**src/rtl/fifo_pkg.sv**
```systemverilog
// Shared encodings for the FIFO drain path: the reader's buffer state is its occupancy.
package fifo_pkg;

  typedef enum logic [1:0] {
    OCC_EMPTY = 2'd0,
    OCC_ONE   = 2'd1,
    OCC_TWO   = 2'd2
  } occ_e;

endpackage

```
**src/rtl/skid_buf2.sv**
```systemverilog
// Two-entry output buffer: head feeds dout, second catches a word that arrives while head stalls.
module skid_buf2
  import fifo_pkg::*;
#(
  parameter int DATA_WIDTH = 1
) (
  input  logic                  clk,
  input  logic                  rst,
  input  logic                  push,
  input  logic                  pop,
  input  logic [DATA_WIDTH-1:0] din,
  output logic [DATA_WIDTH-1:0] dout,
  output logic [1:0]            occ
);

  occ_e                  state_p0, state_nxt;
  logic [DATA_WIDTH-1:0] head_p0, head_nxt;
  logic [DATA_WIDTH-1:0] second_p0, second_nxt;

  always_ff @(posedge clk) begin
    if (rst) begin
      state_p0  <= OCC_EMPTY;
      head_p0   <= '0;
      second_p0 <= '0;
    end else begin
      state_p0  <= state_nxt;
      head_p0   <= head_nxt;
      second_p0 <= second_nxt;
    end
  end

  always_comb begin
    state_nxt  = state_p0;
    head_nxt   = head_p0;
    second_nxt = second_p0;
    case (state_p0)
      OCC_EMPTY: begin
        if (push) begin
          head_nxt  = din;
          state_nxt = OCC_ONE;
        end
      end
      OCC_ONE: begin
        case ({push, pop})
          2'b10: begin
            second_nxt = din;
            state_nxt  = OCC_TWO;
          end
          2'b01: state_nxt = OCC_EMPTY;
          // Head retires and the incoming word replaces it in the same edge.
          2'b11: head_nxt = din;
          default: ;
        endcase
      end
      OCC_TWO: begin
        if (pop) begin
          head_nxt  = second_p0;
          state_nxt = OCC_ONE;
        end
      end
      default: state_nxt = OCC_EMPTY;
    endcase
  end

  assign dout = head_p0;
  assign occ  = state_p0;

endmodule

```
**src/rtl/fifo_stream_reader.sv**
```systemverilog
// Drains the gray-pointer FIFO into a valid/ready stream through a 2-entry buffer.
// Optional pop counter enabled by defining READER_POP_COUNT_EN.
module fifo_stream_reader
  import fifo_pkg::*;
#(
  parameter int DATA_WIDTH = 1
`ifdef READER_POP_COUNT_EN
  , parameter int CNT_WIDTH = 16
`endif
) (
  input  logic                  clk,
  input  logic                  rst,
  input  logic                  fifo_empty,
  input  logic                  fifo_wr_act,
  input  logic [DATA_WIDTH-1:0] fifo_data,
  output logic                  fifo_rd_en,
  output logic                  m_valid,
  output logic [DATA_WIDTH-1:0] m_data,
  input  logic                  m_ready,
  output logic [1:0]            occupancy
`ifdef READER_POP_COUNT_EN
  , output logic [CNT_WIDTH-1:0] pop_count
`endif
);

  logic [1:0] occ;
  logic       xfer;

  // Read only from registered occupancy so m_ready never reaches fifo_rd_en,
  // and never while the FIFO is writing the shared bus.
  assign fifo_rd_en = !rst && !fifo_empty && !fifo_wr_act && (occ != OCC_TWO);
  assign m_valid    = (occ != OCC_EMPTY);
  assign xfer       = m_valid && m_ready;
  assign occupancy  = occ;

  skid_buf2 #(
    .DATA_WIDTH(DATA_WIDTH)
  ) u_buf (
    .clk  (clk),
    .rst  (rst),
    .push (fifo_rd_en),
    .pop  (xfer),
    .din  (fifo_data),
    .dout (m_data),
    .occ  (occ)
  );

`ifdef READER_POP_COUNT_EN
  always_ff @(posedge clk) begin
    if (rst) begin
      pop_count <= '0;
    end else if (fifo_rd_en) begin
      pop_count <= pop_count + 1'b1;
    end
  end
`endif

endmodule

```
**config.mk**
```make
export PLATFORM = asap7
export DESIGN_NAME = fifo_stream_reader
export DESIGN_NICKNAME = d
export VERILOG_FILES = /design/src/rtl/fifo_pkg.sv /design/src/rtl/skid_buf2.sv /design/src/rtl/fifo_stream_reader.sv
export SDC_FILE = /design/constraint.sdc
export NUM_CORES = 1
export LEC_CHECK = 0
export BUFFER_PORTS_ARGS = -buffer_cell BUFx2_ASAP7_75t_R
export CAP_MARGIN = 5
export CORE_AREA = 1 1 5.1 5.3
export CORNER = TC
export DETAILED_ROUTE_END_ITERATION = 10
export DIE_AREA = 0 0 6.1 6.3
export SYNTH_ARGS = -nofsm -noshare
export SYNTH_HDL_FRONTEND = slang
export SYNTH_HIERARCHICAL = 1
export SYNTH_MINIMUM_KEEP_SIZE = 0
export SYNTH_SLANG_ARGS = --single-unit
```
**constraint.sdc**
```tcl
# times in ps, capacitances in fF
create_clock -name clk -period 290 [get_ports clk]
set_input_delay 58 -clock clk [delete_from_list [all_inputs] [get_ports clk]]
set_output_delay 58 -clock clk [all_outputs]
set_load 2 [all_outputs]
```
==> metrics, run 1 <==
path depth of the worst reg2reg path 7; total of endpoints with negative setup slack in the final report 0; number of global-route vias before repair 331; maximum fanout along the worst path 8; maximum number of pins on one net before global-route repair 9; Max transition margin 0.878; global-route wire length before repair 136 microns; leakage dissipation 5.71 nW; Root Driver BUFx2; Highest Clock Rate 4.01 GHz; number of maximum-capacitance constraint violations 0; Critical Path Source u_buf/occ[1]; effective utilization at floorplan 0.249; final hold violation count 0; most area-hungry cell type in the Yosys netlist DFFHQNx1; Routed M4 length 11 microns; area of the multi-input gates 2.51 sq um; final routed wire length divided by cell count 1.01 microns; number of clock sinks seen by CTS 4; Synth Net Count 42; CTS tree done; final worst clock skew 1.08 ps; Power Dens Cells 7270 nW/um^2; count of routing violations after the opening detailed-route iteration 1; setup repair bufs after CTS 0; htree depth 1; slew at the pin closest to its max-slew limit 39.0 ps; # hold bufs at CTS 0; Final Critical Period 249 ps; register area 1.17 sq um; gate count of the mapped netlist 36; origin of the critical flop-to-flop path u_buf/occ[1]; worst-path cell chain INVx2, OR2x6, AND2x4, OR2x2, OR3x1, NAND2x1, OA211x2; detailed placer's ending HPWL 64.2 microns; count of inserted antenna diode cells 0; Total Nets Final 58; Ys Warns 33; RSZ-0062 raised after global routing no; Critical path destination u_buf/second_p0; fraction of layout instances using a drive strength above 1 0.540; type of origin of the critical path register; cell with the biggest individual delay on the critical path DFFHQNx1; layout overhead on the synthesized area 46.8%; number of filler cells placed in the layout 95; Worst setup EP type register; result of the run complete, no violations; GRT Resource Usage Total 0.0292; routability congestion estimate from global placement 0.460; Port Buffers 10; remaining number of nets flagged by the antenna check after routing 0; HP Class input port to register; worst supply voltage drop on vdd 1.50 mV; Setup Slack @ Placement 38.1 ps; average via count per standard cell 4.38; M3 Routed Length 36 microns; worst path setup slack after routing 40.8 ps; top cells by area in the synthesized netlist DFFHQNx1, AND2x2, OR3x1; largest buffer count on any clock path 2; top cells by count, synth INVx1, AND2x2, DFFHQNx1, OR3x1, AO21x1; Num CTS Buffers 3; std cell rows 15; Die X 6.10 microns; routed wire length 81 microns; Top FF cell, synth DFFHQNx1; sequential area share after synthesis 0.286; total vias in the final route 350; synth unique cells 19; final max-slew violation count 0; setup TNS after final layout 0 ps; total power draw 0.0435 mW; Critical Setup Path Class register to register; height of the die 6.30 microns; endpoint arrival time on the critical path 270 ps; number of instances resized during post-cts repair 0; GR Overflow Total 0; Synth Register Bits 4; most instantiated library cell after synthesis INVx1; area of the mapped netlist 4.08 sq um; total core area 16.4 sq um; Die ar. 38.4 sq um; remaining routing DRC violations 0; Async SR Flop Fraction 0; share of the core filled with cells in the final layout 0.365; Avg Synthesized Cell Area 0.113 sq um; Synth top area share 0.286; register-to-register path setup slack 41 ps; I/O pin total 11; Clk Latency, worst-skew pair 34 ps; final worst path period share 0.859; required time worst endpoint 311 ps; DRT M2 WL 29 microns; reg-to-reg endpoint u_buf/second_p0; count of TritonRoute iterations in the first routing pass 2; largest stage delay on the critical path 62 ps; Clk pin slew, worst setup/hold paths 10 ps
worst min-delay path by stage:
| stage | from | to | slack [ps] | cells past startpoint |
|---|---|---|---|---|
| after floorplan | rst | u_buf/occ[1] | 72 | 2 |
| after global placement | u_buf/dout | u_buf/dout | 75 | 2 |
| after detailed placement | u_buf/dout | u_buf/dout | 77 | 2 |
| after CTS | rst | u_buf/occ[1] | 56 | 3 |
| after global routing | fifo_data | u_buf/second_p0 | 58 | 2 |
| final | rst | u_buf/occ[1] | 57 | 3 |
layout by cell type, fill, tap and decap left out:
| cell | instances |
|---|---|
| OA211x2 | 2 |
| AND3x2 | 1 |
| OA21x2 | 1 |
| AO22x1 | 1 |
| AND2x4 | 1 |
| AND3x1 | 1 |
| INVx4 | 1 |
| NOR3x1 | 1 |
| BUFx3 | 1 |
| OR2x2 | 1 |
| DFFHQNx1 | 4 |
| OAI21x1 | 1 |
| OR3x1 | 4 |
| INVx2 | 1 |
| OR2x6 | 1 |
| AO21x1 | 3 |
| AOI21x1 | 1 |
| BUFx2 | 13 |
| AND2x2 | 4 |
| INVx1 | 6 |
| NAND2x1 | 1 |
area by class of cell:
type                       instances  area share
multi-input combinational         24       0.418
sequential                         4       0.195
tap                               30       0.146
timing repair buffer              11       0.136
inverter                           8      0.0681
clock buffer                       3      0.0365
layer usage:
metal  GRT usage  part of all wire
M7             0                 0
M6             0                 0
M5       0.00979             0.037
M4        0.0390              0.14
M3        0.0472              0.44
M2        0.0523              0.36
critical path: cells and delay by family, from the launching register on:
| family | cells | cell delay (ps) |
|---|---|---|
| compound gates | 1 | 27 |
| buf+inv | 1 | 24 |
| flops | 1 | 62 |
| simple gates | 5 | 121 |
flip-flops by register name (all words and copies together) (netlist names):
name	count
u_buf/dout	1
u_buf/occ	2
u_buf/second_p0	1
per-stage QoR:
step	hold WS, ps	cell area, sq um	instances
2_1_floorplan	71.7	4.08	36
3_3_place_gp	75.4	5.77	77
3_5_place_dp	76.9	5.77	77
4_1_cts	56.4	5.99	80
5_1_grt	58.1	5.99	80
6_report	56.9	5.99	80
cell families (layout without fill, tap and decap cells):
| logic type | after synthesis | in the layout | synth area share |
|---|---|---|---|
| AND/OR/NAND/NOR | 15 | 15 | 0.379 |
| flip-flops | 4 | 4 | 0.286 |
| buffers and inverters | 8 | 22 | 0.100 |
| AO/OA/AOI/OAI | 9 | 9 | 0.236 |
where the power goes:
part | leakage [nW] | internal [mW] | switching [mW]
Clock | 0.205 | 0.0104 | 0.00634
Combinational | 4.63 | 0.00493 | 0.00413
Sequential | 0.882 | 0.0173 | 0.000474
Total | 5.71 | 0.0326 | 0.0109
Power figures use the tool's default switching activity.
==> run 2: changes to the inputs <==
- RECOVER_POWER: unset -> 100
==> metrics, run 2 (same netlist as run 1, synthesis figures left out) <==
Port Buffers 10 (unchanged); Die ar. 38.4 sq um (unchanged); final worst path period share 0.915 (+0.0556); final worst clock skew 1.08 ps (unchanged); origin of the critical flop-to-flop path u_buf/occ[1]; Clk pin slew, worst setup/hold paths 10 ps (about the same); std cell rows 15 (unchanged); cell with the biggest individual delay on the critical path DFFHQNx1; Highest Clock Rate 3.77 GHz (-6.1%); Total Nets Final 58 (unchanged); Die X 6.10 microns (unchanged); routed wire length 81 microns (unchanged); number of instances resized during post-cts repair 0 (unchanged); HP Class input port to register; largest stage delay on the critical path 59 ps (-3 ps); I/O pin total 11 (unchanged); number of maximum-capacitance constraint violations 0 (unchanged); type of origin of the critical path register; final hold violation count 0 (unchanged); height of the die 6.30 microns (unchanged); count of TritonRoute iterations in the first routing pass 2 (unchanged); setup TNS after final layout 0 ps (unchanged); GR Overflow Total 0 (unchanged); reg-to-reg endpoint u_buf/second_p0; detailed placer's ending HPWL 64.2 microns (unchanged); Critical Setup Path Class register to register; path depth of the worst reg2reg path 7 (unchanged); RSZ-0062 raised after global routing no; area of the multi-input gates 2.45 sq um (-2.3%); required time worst endpoint 311 ps (about the same); count of routing violations after the opening detailed-route iteration 1 (unchanged); final max-slew violation count 0 (unchanged); Final Critical Period 265 ps (+16.1 ps); Worst setup EP type register; Max transition margin 0.820 (-0.0584); Power Dens Cells 7310 nW/um^2 (+0.59%); worst hold path cell count 3 (unchanged); result of the run complete, no violations; number of global-route vias before repair 331 (unchanged); largest buffer count on any clock path 2 (unchanged); setup repair bufs after CTS 0 (unchanged); average via count per standard cell 4.39 (+0.29%); total core area 16.4 sq um (unchanged); layout overhead on the synthesized area 45.0%; remaining routing DRC violations 0 (unchanged); Num CTS Buffers 3 (unchanged); total of endpoints with negative setup slack in the final report 0 (unchanged); htree depth 1 (unchanged); routability congestion estimate from global placement 0.460 (unchanged); register-to-register path setup slack 25 ps (-16 ps); Clk Latency, worst-skew pair 34 ps (about the same); remaining number of nets flagged by the antenna check after routing 0 (unchanged); most frequent cells in the layout BUFx2, INVx1, OR3x1, AND2x2, DFFHQNx1; # hold bufs at CTS 0 (unchanged); effective utilization at floorplan 0.249 (unchanged); max FFs per register 2 (unchanged); fraction of layout instances using a drive strength above 1 0.520 (-0.0200); count of placed standard cells including taps 77 (unchanged); CTS tree done; Hold Path Origin rst; final routed wire length divided by cell count 1.01 microns (unchanged); GRT Resource Usage Total 0.0292 (unchanged); Critical Path Source u_buf/occ[1]; most common library cell in the layout ignoring fill and taps BUFx2; register area 1.17 sq um (unchanged); leakage dissipation 5.53 nW (-3.3%); Non-Filler Instances 80 (unchanged); Root Driver BUFx2; global-route wire length before repair 136 microns (unchanged); count of inserted antenna diode cells 0 (unchanged); total vias in the final route 351 (+0.29%); worst supply voltage drop on vdd 1.50 mV (-0.21%); worst-path cell chain INVx1, OR2x4, AND2x4, OR2x2, OR3x1, NAND2x1, OA211x2; number of clock sinks seen by CTS 4 (unchanged); slew at the pin closest to its max-slew limit 57.7 ps (+18.7 ps); maximum fanout along the worst path 8 (unchanged); number of filler cells placed in the layout 94 (-1.1%); endpoint arrival time on the critical path 286 ps (+16 ps); maximum number of pins on one net before global-route repair 9 (unchanged); Worst Hold End u_buf/occ[1]
[run 2: report_power, final]
part	switching (mW)	leakage [nW]	internal [mW]
clock	0.00634	0.205	0.0104
sequential	0.000464	0.882	0.0173
combinational	0.00408	4.44	0.00472
total	0.0109	5.53	0.0324
[run 2: final cells by class]
class,count,area share
Sequential cell,4,0.197
Inverter,8,0.0665
Clock buffer,3,0.0369
Multi-Input combinational cell,24,0.414
Tap cell,30,0.148
Timing Repair Buffer,11,0.138
[run 2: how the worst max path moves through the flow]
stage | endpoint | slack (ps) | cells past startpoint
4_1_cts | u_buf/second_p0 | 41 | 7
2_1_floorplan | u_buf/second_p0 | 37 | 7
3_5_place_dp | u_buf/second_p0 | 38 | 7
6_report | u_buf/second_p0 | 25 | 7
3_3_place_gp | u_buf/second_p0 | 40 | 7
5_1_grt | u_buf/second_p0 | 20 | 7
[run 2: through the flow]
step / hold slack [ps] / utilization / power (mW) / setup slack, ps / cell area [sq um]
detailed placement: 76.9 / 0.352 / 0.0271 / 38.1 / 5.77
global placement: 75.4 / 0.352 / 0.0271 / 40.4 / 5.77
CTS: 56.4 / 0.365 / 0.0439 / 41.5 / 5.99
finish: 56.9 / 0.361 / 0.0433 / 24.7 / 5.92
floorplan: 71.7 / - / 0.0242 / 37.3 / 4.08
global route: 58.1 / 0.361 / 0.0450 / 19.7 / 5.92
[run 2: metal layers]
layer / vias to the layer above / track usage / routed length (microns)
M5: 0 / 0.00979 / 3
M2: 182 / 0.0523 / 30
M1: 147 / - / -
M4: 4 / 0.0390 / 11
M7: - / 0 / 0
M6: 0 / 0 / 0
M3: 18 / 0.0472 / 36
[run 2: worst max-delay path: cells and delay by family, from the launching register on]
| family | cells | cell delay, ps |
|---|---|---|
| AOI/OAI and AO/OA | 1 | 27 |
| and+or+nand+nor | 5 | 133 |
| buffers and inverters | 1 | 32 |
| DFF | 1 | 59 |
